[src/rtl/instr_mem_bank_if.sv]
// Bus bundle for instr_mem_bank: streaming loader handshake and fetch port.
//   master : program loader / fetch stage side (drives requests, data)
//   slave  : instruction memory side (drives ready, results, prog_len)
interface instr_mem_bank_if #(
  parameter int unsigned WIDTH = 26,
  parameter int unsigned AW    = 4
);
  // loader
  logic             load_start;
  logic             load_valid;
  logic             load_last;
  logic [WIDTH-1:0] load_data;
  logic             load_ready;
  logic             load_done;
  logic [AW:0]      prog_len;
  // fetch
  logic             fetch_req;
  logic [AW-1:0]    fetch_addr;
  logic             fetch_ready;
  logic             fetch_valid;
  logic [WIDTH-1:0] opcode;
  logic             fetch_err;

  modport master (
    output load_start, load_valid, load_last, load_data,
    input  load_ready, load_done, prog_len,
    output fetch_req, fetch_addr,
    input  fetch_ready, fetch_valid, opcode, fetch_err
  );

  modport slave (
    input  load_start, load_valid, load_last, load_data,
    output load_ready, load_done, prog_len,
    input  fetch_req, fetch_addr,
    output fetch_ready, fetch_valid, opcode, fetch_err
  );
endinterface

[src/rtl/instr_mem_bank.sv]
// Parametrised instruction memory with a streaming loader and a 1-cycle fetch port.
//   clk   : system clock, rising edge
//   rst_n : synchronous active-low reset
//   bus   : instr_mem_bank_if.slave (loader handshake, prog_len, fetch port)
// load_ready / fetch_ready decode the state only; everything else is registered.
module instr_mem_bank #(
  parameter int unsigned WIDTH = 26,
  parameter int unsigned DEPTH = 10,
  parameter int unsigned AW    = 4
) (
  input  logic             clk,
  input  logic             rst_n,
  instr_mem_bank_if.slave  bus
);

  localparam int unsigned PW = AW + 1;

  typedef enum logic [1:0] {
    EMPTY = 2'd0,
    LOAD  = 2'd1,
    READY = 2'd2
  } state_t;

  state_t           state;
  logic [PW-1:0]    wr_ptr;
  logic [PW-1:0]    prog_len;
  logic             load_done;
  logic             fetch_valid;
  logic             fetch_err;
  logic [WIDTH-1:0] opcode;

  logic [WIDTH-1:0] mem [DEPTH];

  logic             beat_c;
  logic [PW-1:0]    wr_addr_c;
  logic             load_end_c;
  logic             in_range_c;

  // Beat qualification; a restart redirects the coincident beat to word 0.
  always_comb begin
    beat_c     = (state == LOAD) && bus.load_valid;
    wr_addr_c  = bus.load_start ? '0 : wr_ptr;
    load_end_c = beat_c && (bus.load_last || (wr_addr_c == PW'(DEPTH - 1)));
    in_range_c = {1'b0, bus.fetch_addr} < prog_len;
  end

  // Storage array, intentionally not reset; writes are held off during reset.
  always_ff @(posedge clk) begin
    if (rst_n && beat_c) begin
      mem[wr_addr_c[AW-1:0]] <= bus.load_data;
    end
  end

  // Control FSM with registered pulses and fetch results.
  always_ff @(posedge clk) begin
    if (!rst_n) begin
      state       <= EMPTY;
      wr_ptr      <= '0;
      prog_len    <= '0;
      load_done   <= 1'b0;
      fetch_valid <= 1'b0;
      fetch_err   <= 1'b0;
      opcode      <= '0;
    end else begin
      load_done   <= 1'b0;
      fetch_valid <= 1'b0;
      case (state)
        EMPTY: begin
          if (bus.load_start) begin
            state  <= LOAD;
            wr_ptr <= '0;
          end
        end
        LOAD: begin
          if (beat_c) begin
            wr_ptr <= wr_addr_c + PW'(1);
          end else if (bus.load_start) begin
            wr_ptr <= '0;
          end
          if (load_end_c) begin
            prog_len  <= wr_addr_c + PW'(1);
            state     <= READY;
            load_done <= 1'b1;
          end
        end
        READY: begin
          // A new load wins over a coincident fetch request.
          if (bus.load_start) begin
            state    <= LOAD;
            wr_ptr   <= '0;
            prog_len <= '0;
          end else if (bus.fetch_req) begin
            fetch_valid <= 1'b1;
            if (in_range_c) begin
              opcode    <= mem[bus.fetch_addr];
              fetch_err <= 1'b0;
            end else begin
              opcode    <= '0;
              fetch_err <= 1'b1;
            end
          end
        end
        default: state <= EMPTY;
      endcase
    end
  end

  assign bus.load_ready  = (state == LOAD);
  assign bus.fetch_ready = (state == READY);
  assign bus.load_done   = load_done;
  assign bus.prog_len    = prog_len;
  assign bus.fetch_valid = fetch_valid;
  assign bus.opcode      = opcode;
  assign bus.fetch_err   = fetch_err;

endmodule

[src/flat_wrapper.sv]
// flat-port wrapper written by rule: the top's interface ports become plain ports
module instr_mem_bank_flat 
#(
  parameter int unsigned WIDTH = 26,
  parameter int unsigned DEPTH = 10,
  parameter int unsigned AW    = 4
)
  (clk, rst_n, bus_load_start, bus_load_valid, bus_load_last, bus_load_data, bus_load_ready, bus_load_done, bus_prog_len, bus_fetch_req, bus_fetch_addr, bus_fetch_ready, bus_fetch_valid, bus_opcode, bus_fetch_err);
  instr_mem_bank_if #(.WIDTH(WIDTH), .AW(AW)) bus_i ();
  input  logic clk;
  input  logic rst_n;
  input wire logic [$bits(bus_i.load_start)-1:0] bus_load_start;
  input wire logic [$bits(bus_i.load_valid)-1:0] bus_load_valid;
  input wire logic [$bits(bus_i.load_last)-1:0] bus_load_last;
  input wire logic [$bits(bus_i.load_data)-1:0] bus_load_data;
  output wire logic [$bits(bus_i.load_ready)-1:0] bus_load_ready;
  output wire logic [$bits(bus_i.load_done)-1:0] bus_load_done;
  output wire logic [$bits(bus_i.prog_len)-1:0] bus_prog_len;
  input wire logic [$bits(bus_i.fetch_req)-1:0] bus_fetch_req;
  input wire logic [$bits(bus_i.fetch_addr)-1:0] bus_fetch_addr;
  output wire logic [$bits(bus_i.fetch_ready)-1:0] bus_fetch_ready;
  output wire logic [$bits(bus_i.fetch_valid)-1:0] bus_fetch_valid;
  output wire logic [$bits(bus_i.opcode)-1:0] bus_opcode;
  output wire logic [$bits(bus_i.fetch_err)-1:0] bus_fetch_err;
  assign bus_i.load_start = bus_load_start;
  assign bus_i.load_valid = bus_load_valid;
  assign bus_i.load_last = bus_load_last;
  assign bus_i.load_data = bus_load_data;
  assign bus_load_ready = bus_i.load_ready;
  assign bus_load_done = bus_i.load_done;
  assign bus_prog_len = bus_i.prog_len;
  assign bus_i.fetch_req = bus_fetch_req;
  assign bus_i.fetch_addr = bus_fetch_addr;
  assign bus_fetch_ready = bus_i.fetch_ready;
  assign bus_fetch_valid = bus_i.fetch_valid;
  assign bus_opcode = bus_i.opcode;
  assign bus_fetch_err = bus_i.fetch_err;
  instr_mem_bank #(.WIDTH(WIDTH), .DEPTH(DEPTH), .AW(AW)) u_core (.clk(clk), .rst_n(rst_n), .bus(bus_i));
endmodule
[config.mk]
export PLATFORM = ihp-sg13g2
export DESIGN_NAME = instr_mem_bank_flat
export DESIGN_NICKNAME = d
export VERILOG_FILES = /design/src/rtl/instr_mem_bank_if.sv /design/src/rtl/instr_mem_bank.sv /design/src/flat_wrapper.sv
export SDC_FILE = /design/constraint.sdc
export NUM_CORES = 1
export LEC_CHECK = 0
export ABC_AREA = 0
export BUFFER_PORTS_ARGS = -buffer_cell sg13g2_buf_4
export CORE_UTILIZATION = 40
export CTS_BUF_LIST = sg13g2_buf_4 sg13g2_buf_8 sg13g2_buf_16
export DETAILED_ROUTE_END_ITERATION = 16
export HOLD_SLACK_MARGIN = 0.12
export PLACE_DENSITY_LB_ADDON = 0.1
export SETUP_SLACK_MARGIN = 0.05
export SYNTH_ARGS = -nofsm -noshare
export SYNTH_HDL_FRONTEND = slang
export SYNTH_SLANG_ARGS = --single-unit
[constraint.sdc]
create_clock -name clk -period 1.55 [get_ports clk]
set_input_delay 0.155 -clock clk [delete_from_list [all_inputs] [get_ports clk]]
set_output_delay 0.155 -clock clk [all_outputs]
set_load 0.01 [all_outputs]
==> flow_summary.ini, run 1 <==
[min_path]
worstHoldStart = bus_load_valid
hold_path_depth = 4
min_to = u_core.wr_ptr[4]
hold_path.class = input port to flip-flop

[placement]
io_buffers = 71
gp_congestion = 0.493
pre_cts_slack_ns = 0.110
hpwl_um = 33300
dp.cells = 1457

[die]
ios = 72
die_width_um = 286
die_area_mm2 = 0.0818
coreArea_mm2 = 0.0625
start_util_pct = 40.3
die_y_um = 286
tap_cells = 0
fp-row-count = 66

[grt]
grt_antenna_before_repair = 0
overflow = 0
grt_pass1_vias = 9574
grt_max_degree = 9
grt_use_total_pct = 7.22
grt_pass1_wl_um = 68300

[clock_network]
path_clk_slew_ns = 0.03
ctsLongestPathBuffers = 3
clk_latency_ns = 0.31
cts-buffers-inserted = 47
cts_tree = built
cts_root_buf = buf_8
clock-sinks = 301
htreeDepth = 3

[sta]
setup_viol = 0
max_clock_freq_mhz = 720
drv_fanout = 0
fin_crit_ns = 1.39
maxSlewHeadroom_pct = 88.7
maxSlewViolCount = 0
finalWorstSetupSlack_ns = 0.160
rsz0062_at_grt = yes
hold_viol_final = 0
fin_crit_sh_pct = 89.7
fin_setup_tns_ns = 0
skew_ns = 0.0122
tightest_slew_ns = 0.283

[drt]
route.metal3.wl_um = 21900
metal2_length_um = 22400
drc = 0
post_drt_wl_per_cell_um = 29.0
first_pass_iters = 4
metal4WireLength_um = 317
ant_nets = 0
drtIter0Drc = 195
drt-vias-per-instance = 5.53
routed_wl_um = 44600
vias = 8505

[yosys]
ys_seq_area_share_pct = 58.5
synth-seq-cells = 301
postSynthCellCount = 1046
syn_area_mm2 = 0.0252
synth_cell_type_count = 28
ys_warn_count = 1
syn_avg_cell_area_um2 = 24.1

[pwr]
p_int_mw = 15.5
power_frac_clock_pct = 35.5
switching_share_pct = 14.9
power_frac_comb_pct = 4.5
p_switching_mw = 2.71
power_frac_seq_pct = 60.1
power_leakage_nw = 2160
vdd_ir_drop_max_uv = 8990
powerDensity_mw_per_mm2 = 581

[critical_path]
crit_type = input port to flip-flop
reg2reg_slack_ns = 0.18
worstReg2RegEnd = u_core.mem[7][25]
cp.arrival_ns = 1.57
critPathLaunchType = input port
r2r_cells = 6
reg2reg_from = u_core.state[0]
worstSetupEndpointType = flip-flop
crit_fanout = 8
crit_required_ns = 1.73

[finish]
diodes = 0
stdcell_count = 1539
nFillCells = 3423
drive_gt1_share_pct = 11.6
multi_input_area_mm2 = 0.00944
nets = 1574
area.sequential_mm2 = 0.0147
syn2layout_area_growth_pct = 24.2

[job]
maxCapViolCount = 0

[outcome]
outcome = finished, final reports clean
==> cells by family (layout without fill, tap and decap cells) <==
logic type,Yosys count,in the layout,synth area share [%]
and+or+nand+nor,116,116,3.96
xor gates and xnor gates,4,4,0.230
muxes,388,388,28.4
buffers and inverters,113,306,4.05
other,1,301,0.0288
DFF,301,301,58.5
AOI/OAI and AO/OA,123,123,4.83
==> layout by cell type (no fill, tap or decap), types with 3 or more instances in the layout <==
cell	Yosys	final
nand2b_1	7	7
nor2_1	16	16
nand3_1	34	34
buf_4	9	86
nand2_1	34	33
a22oi_1	51	51
inv_1	7	7
o21ai_1	65	65
dfrbpq_1	301	301
tiehi	1	301
xnor2_1	4	4
a21oi_1	5	5
nor2b_1	7	7
and2_1	4	4
mux4_1	6	6
nor4_1	3	3
buf_16	0	40
dlygate4sd3_1	0	30
nand4_1	3	3
mux2_1	382	382
buf_1	55	94
buf_8	5	16
buf_2	36	32
==> what timing repair did <==
action,in CTS,in global routing
endpoints found under the hold margin,61,0
endpoints found under the setup margin,0,49
hold buffers,30,0
setup buffers,0,2
gates resized for setup,0,3
==> power groups by stage <==
stage                     clock network [mW]  logic [mW]  registers [mW]
after floorplan                            0       0.552            11.0
after global placement                     0       0.762            11.0
after detailed placement                   0       0.763            11.0
after CTS                               6.57       0.813            10.9
after global routing                    6.85       0.896            10.9
final                                   6.45       0.810            10.9
==> metrics by stage <==
| step | power (mW) | area (um2) | hold WS [ns] | util (%) |
|---|---|---|---|---|
| 2_1_floorplan | 11.5 | 27400 | 0.255 | - |
| 3_3_place_gp | 11.8 | 28800 | 0.276 | 46.0 |
| 3_5_place_dp | 11.8 | 28800 | 0.282 | 46.0 |
| 4_1_cts | 18.3 | 31300 | 0.164 | 50.1 |
| 5_1_grt | 18.7 | 31300 | 0.172 | 50.1 |
| 6_report | 18.2 | 31300 | 0.197 | 50.1 |
==> routing by layer <==
metal   GRT usage (%)  share of wire (%)
Metal2           16.0                 50
Metal5              0                  0
Metal4              0               0.71
Metal3           13.1                 49
==> synthesized netlist by cell type <==
cell type	instances	area share [%]
and3_1	2	0.10
buf_4	9	0.52
nand2b_1	7	0.25
nand4_1	3	0.13
and2_1	4	0.14
buf_2	36	1.3
nand3b_1	2	0.10
mux2_1	382	27
a221oi_1	2	0.12
nor2_1	16	0.46
nor2b_1	7	0.25
nor2b_2	1	0.050
nand2_1	34	0.98
nand3_1	34	1.2
inv_2	1	0.029
mux4_1	6	0.91
buf_8	5	0.47
nor4_1	3	0.13
a22oi_1	51	2.2
o21ai_1	65	2.3
nor3_2	1	0.065
a21oi_1	5	0.18
inv_1	7	0.15
xnor2_1	4	0.23
dfrbpq_1	301	59
tiehi	1	0.029
nor3_1	2	0.072
buf_1	55	1.6
==> worst max-delay path by stage <==
stage / from / end / slack (ns) / cells after the start
global route: u_core.state[0] / u_core.mem[7][16] / 0.04 / 6
global placement: bus_load_valid / u_core.mem[1][7] / 0.12 / 7
CTS: u_core.state[0] / u_core.mem[1][7] / 0.09 / 6
detailed placement: bus_load_valid / u_core.mem[1][7] / 0.11 / 7
floorplan: u_core.state[0] / u_core.mem[9][10] / 0.30 / 8
finish: bus_load_start / u_core.mem[8][25] / 0.16 / 10
==> sequential cells by signal, summed over array words and instances, names as in the netlist <==
register / cells
u_core.bus.fetch_err: 1
u_core.bus.fetch_valid: 1
u_core.bus.load_done: 1
u_core.bus.opcode: 26
u_core.bus.prog_len: 5
u_core.mem: 260
u_core.state: 2
u_core.wr_ptr: 5
==> critical path, cell delays in order <==
cell and delay, ns:
dlygate4sd3_1 0.36, buf_4 0.10, buf_1 0.10, nand2b_1 0.11
nor2_1 0.10, nand4_1 0.11, buf_2 0.11, buf_4 0.10
buf_2 0.17, mux2_1 0.16
==> layout make-up <==
class,count,share of cell area (%)
inverter,8,0.145
multi-input combinational,631,30.1
clock buffer,50,6.55
timing repair buffer,248,9.11
sequential,301,47.1
tie,301,6.98
(Power assumes the default switching activity.)
==> run 2: changes to the inputs <==
Settings changed: CELL_PAD_IN_SITES_DETAIL_PLACEMENT set to 2, CELL_PAD_IN_SITES_GLOBAL_PLACEMENT set to 2, CTS_CLUSTER_SIZE set to 7, RECOVER_POWER set to 25.
==> flow_summary.ini, run 2 (synthesis gave the netlist of run 1 again) <==
[clock_network]
ctsLongestPathBuffers = 3
clk_latency_ns = 0.33
clock-sinks = 301
cts-buffers-inserted = 52
cts_root_buf = buf_8
htreeDepth = 3
cts_tree = built
path_clk_slew_ns = 0.03

[critical_path]
worstReg2RegEnd = u_core.mem[3][22]
crit_required_ns = 1.76
critPathLaunchType = input port
critical_path.startpoint = bus_load_start
crit_path_end = u_core.mem[3][22]
r2r_cells = 8
reg2reg_from = u_core.state[0]
worstSetupEndpointType = flip-flop
crit_fanout = 7
crit_type = input port to flip-flop
reg2reg_slack_ns = 0.14
cp.arrival_ns = 1.65

[drt]
metal2_length_um = 28200
drtIter0Drc = 323
metal4WireLength_um = 259
route.metal3.wl_um = 23800
first_pass_iters = 5
post_drt_wl_per_cell_um = 33.8
drc = 0
ant_nets = 0
routed_wl_um = 52300
drt-vias-per-instance = 5.71
vias = 8828

[sta]
fin_crit_sh_pct = 93.4
skew_ns = 0.00834
rsz0062_at_grt = no
setup_viol = 0
max_clock_freq_mhz = 691
drv_fanout = 0
fin_crit_ns = 1.45
maxSlewHeadroom_pct = 84.5
tightest_slew_ns = 0.389
finalWorstSetupSlack_ns = 0.103
fin_setup_tns_ns = 0
maxSlewViolCount = 0
hold_viol_final = 0

[grt]
grt_antenna_before_repair = 0
grt_use_total_pct = 8.51
overflow = 0
grt_pass1_wl_um = 79500
grt_pass1_vias = 10200
grt_max_degree = 9

[finish]
nFillCells = 3589
final_common_cell = mux2_1
diodes = 0
nets = 1580
syn2layout_area_growth_pct = 25.7
drive_gt1_share_pct = 10.5
largest_reg_flops = 260
layout_common_cells = mux2_1 (382), dfrbpq_1 (301), tiehi (301)

[die]
fp-row-count = 66
coreArea_mm2 = 0.0625
die_area_mm2 = 0.0818
die_y_um = 286
start_util_pct = 40.3
ios = 72
tap_cells = 0
die_width_um = 286

[placement]
hpwl_um = 38100
io_buffers = 71
gp_congestion = 0.496
pre_cts_slack_ns = 0.0799

[pwr]
powerDensity_mw_per_mm2 = 605
vdd_ir_drop_max_uv = 10700
power_leakage_nw = 2120

[outcome]
outcome = finished, final reports clean

[min_path]
hold_path.class = input port to flip-flop

[job]
maxCapViolCount = 0
-- run 2: cell types whose count changed in the layout (fill, tap and decap cells not counted), sizes merged --
cell         previous run  this run
dlygate4sd2             0        22
buf                   268       255
dlygate4sd3            30        29
-- run 2: worst min path at each step --
stage	from	to	cells past startpoint	slack, ns
after floorplan	bus_fetch_req	u_core.bus.fetch_valid	1	0.26
after global placement	u_core.bus.opcode[17]	u_core.bus.opcode[17]	2	0.28
after detailed placement	u_core.bus.opcode[14]	u_core.bus.opcode[14]	2	0.28
after CTS	bus_load_valid	u_core.wr_ptr[4]	4	0.15
after global routing	bus_load_valid	u_core.state[0]	4	0.15
final	bus_load_valid	u_core.wr_ptr[4]	4	0.18
-- run 2: per-stage QoR --
step	instances	power, mW	util, %	hold slack [ns]	area (um2)
detailed placement	1460	11.8	46.3	0.279	28900
floorplan	1346	11.5	-	0.255	27400
CTS	1546	19.2	50.8	0.149	31800
global route	1547	19.6	50.7	0.149	31700
finish	1547	19.2	50.7	0.177	31700
global placement	1460	11.8	46.3	0.276	28900
-- run 2: timing repair --
| action | CTS | global route |
|---|---|---|
| setup endpoints to repair | 0 | 87 |
| resized for setup | 0 | 5 |
| hold buffers | 29 | 0 |
| setup buffers | 0 | 1 |
| endpoints found under the hold margin | 65 | 0 |
-- run 2: area by class of cell --
type | instances | area, um2 | share of cell area [%]
multi-input cells | 631 | 9440 | 29.8
tie cells | 301 | 2180 | 6.89
clock buffers | 57 | 2390 | 7.54
repair buffers | 249 | 2880 | 9.10
flip-flops and latches | 301 | 14700 | 46.5
inverters | 8 | 45.4 | 0.143
-- run 2: per-layer routing --
| metal | vias to the layer above | part of all wire [%] | track usage [%] |
|---|---|---|---|
| Metal3 | 35 | 46 | 14.1 |
| Metal4 | 0 | 0.49 | 0 |
| Metal5 | - | 0 | 0 |
| Metal2 | 4080 | 54 | 20.6 |
| Metal1 | 4713 | - | - |
-- run 2: where the power goes --
group / internal, mW / switching [mW] / total (mW)
registers: 10.8 / 0.0881 / 10.9
clock network: 4.89 / 2.48 / 7.37
logic: 0.431 / 0.430 / 0.861
-- run 2: worst max-delay path: stages --
cell and delay [ns]:
dlygate4sd3_1 0.36, buf_1 0.14, nand2b_1 0.14, nor3_2 0.14, nor2b_2 0.17, nand3_1 0.11
buf_4 0.15, buf_1 0.14, mux2_1 0.16
==> run 3: changes to the inputs <==
Settings changed: CELL_PAD_IN_SITES_DETAIL_PLACEMENT 2 to 0, CTS_BUF_LIST sg13g2_buf_4 sg13g2_buf_8 sg13g2_buf_16 to unset.
==> flow_summary.ini, run 3 (synthesis gave the netlist of run 1 again) <==
[outcome]
outcome = finished, final reports clean

[grt]
grt_use_total_pct = 7.69
grt_max_degree = 9
grt_antenna_before_repair = 0
overflow = 0
grt_pass1_vias = 9611
grt_pass1_wl_um = 71400

[placement]
dp.cells = 1460
place_area_mm2 = 0.0289
gp_congestion = 0.496
io_buffers = 71
hpwl_um = 34700

[drt]
vias = 8630
first_pass_iters = 4
drc = 0
ant_nets = 0
routed_wl_um = 48100
drtIter0Drc = 245
drt-vias-per-instance = 5.57
post_drt_wl_per_cell_um = 31.1

[critical_path]
cp_top_family = buffers and inverters
cpMaxStageDelayCell = dlygate4sd3_1
worstPathCellList = dlygate4sd3_1 -> buf_4 -> nand2b_1 -> nor3_2 -> nor2b_2 -> nand3_1 -> buf_4 -> buf_2 -> mux2_1
cp_num_buf_inv = 4
critPathLaunchType = input port
crit_type = input port to flip-flop
crit_required_ns = 1.75
crit_fanout = 7
cp.arrival_ns = 1.61
worstSetupEndpointType = flip-flop
cpMostUsedCell = buf_4
cpPeakStageDelay_ns = 0.36

[finish]
nFillCells = 3404
drive_gt1_share_pct = 10.6
nets = 1581
post-route-cell-area_mm2 = 0.0317
largest_reg_flops = 260
layout_common_cells = mux2_1 (382), dfrbpq_1 (301), tiehi (301)
diodes = 0
syn2layout_area_growth_pct = 25.8
stdcell_count = 1548
final_common_cell = mux2_1

[clock_network]
clock-sinks = 301
cts_root_buf = buf_8
cts_tree = built
cts-buffers-inserted = 52
clk_latency_ns = 0.33
htreeDepth = 3
ctsLongestPathBuffers = 3
path_clk_slew_ns = 0.03

[sta]
setup_viol = 0
tightest_slew_ns = 0.416
maxSlewViolCount = 0
max_clock_freq_mhz = 710
fin_setup_tns_ns = 0
maxSlewHeadroom_pct = 83.4
skew_ns = 0.00965
fin_crit_sh_pct = 90.9
rsz0062_at_grt = no
fin_crit_ns = 1.41
hold_viol_final = 0
drv_fanout = 0

[pwr]
vdd_ir_drop_max_uv = 20500
power_leakage_nw = 2140
powerDensity_mw_per_mm2 = 603

[die]
die_area_mm2 = 0.0818
coreArea_mm2 = 0.0625
start_util_pct = 40.3
tap_cells = 0
fp-row-count = 66
ios = 72
die_width_um = 286
die_y_um = 286

[job]
maxCapViolCount = 0

[min_path]
hold_path.class = input port to flip-flop
run 3: changes by cell type in the layout (fill, tap and decap cells not counted), sizes merged:
cell         delta
buf             -2
dlygate4sd2     +3
run 3: layer usage:
layer / routed length [um] / vias to the layer above / track usage [%]
Metal1: - / 4697 / -
Metal2: 24900 / 3900 / 17.5
Metal3: 23000 / 33 / 13.6
Metal4: 196 / 0 / 0
Metal5: 0 / - / 0
run 3: worst paths after layout:
check / startpoint / endpoint / slack, ns / depth (start not counted)
max: bus_load_start / u_core.mem[3][8] / 0.14 / 9
min: bus_load_valid / u_core.wr_ptr[4] / 0.18 / 4
max reg2reg: u_core.state[0] / u_core.mem[3][8] / 0.15 / 7
min reg2reg: u_core.bus.opcode[7] / u_core.bus.opcode[7] / 0.28 / 2
run 3: layout make-up:
type	count	area (um2)	share of cell area, %
inverters	8	45.4	0.143
clock buffers	57	2390	7.53
tie cells	301	2180	6.89
flip-flops and latches	301	14700	46.5
repair buffers	250	2910	9.18
multi-input cells	631	9440	29.8
run 3: what timing repair did:
action / CTS / global route
setup buffers: 0 / 2
endpoints found under the setup margin: 0 / 76
hold buffers: 29 / 0
endpoints found under the hold margin: 65 / 0
gates resized for setup: 0 / 1
run 3: power breakdown:
group	internal (mW)	switching, mW
clock	4.90	2.45
combinational	0.432	0.409
sequential	10.8	0.0830
run 3: tightest hold or removal path, cell delays in order:
cell,delay (ns)
buf_4,0.06
and2_1,0.13
a22oi_1,0.08
nor2_1,0.04
run 3: stage by stage:
stage | power, mW | utilization, % | worst slack (ns) | hold WS [ns]
after floorplan | 11.5 | - | 0.302 | 0.255
after global placement | 11.8 | 46.3 | 0.0891 | 0.276
after detailed placement | 11.8 | 46.3 | 0.114 | 0.279
after CTS | 19.2 | 50.8 | 0.0967 | 0.156
after global routing | 19.6 | 50.7 | 0.0544 | 0.155
final | 19.1 | 50.7 | 0.141 | 0.179
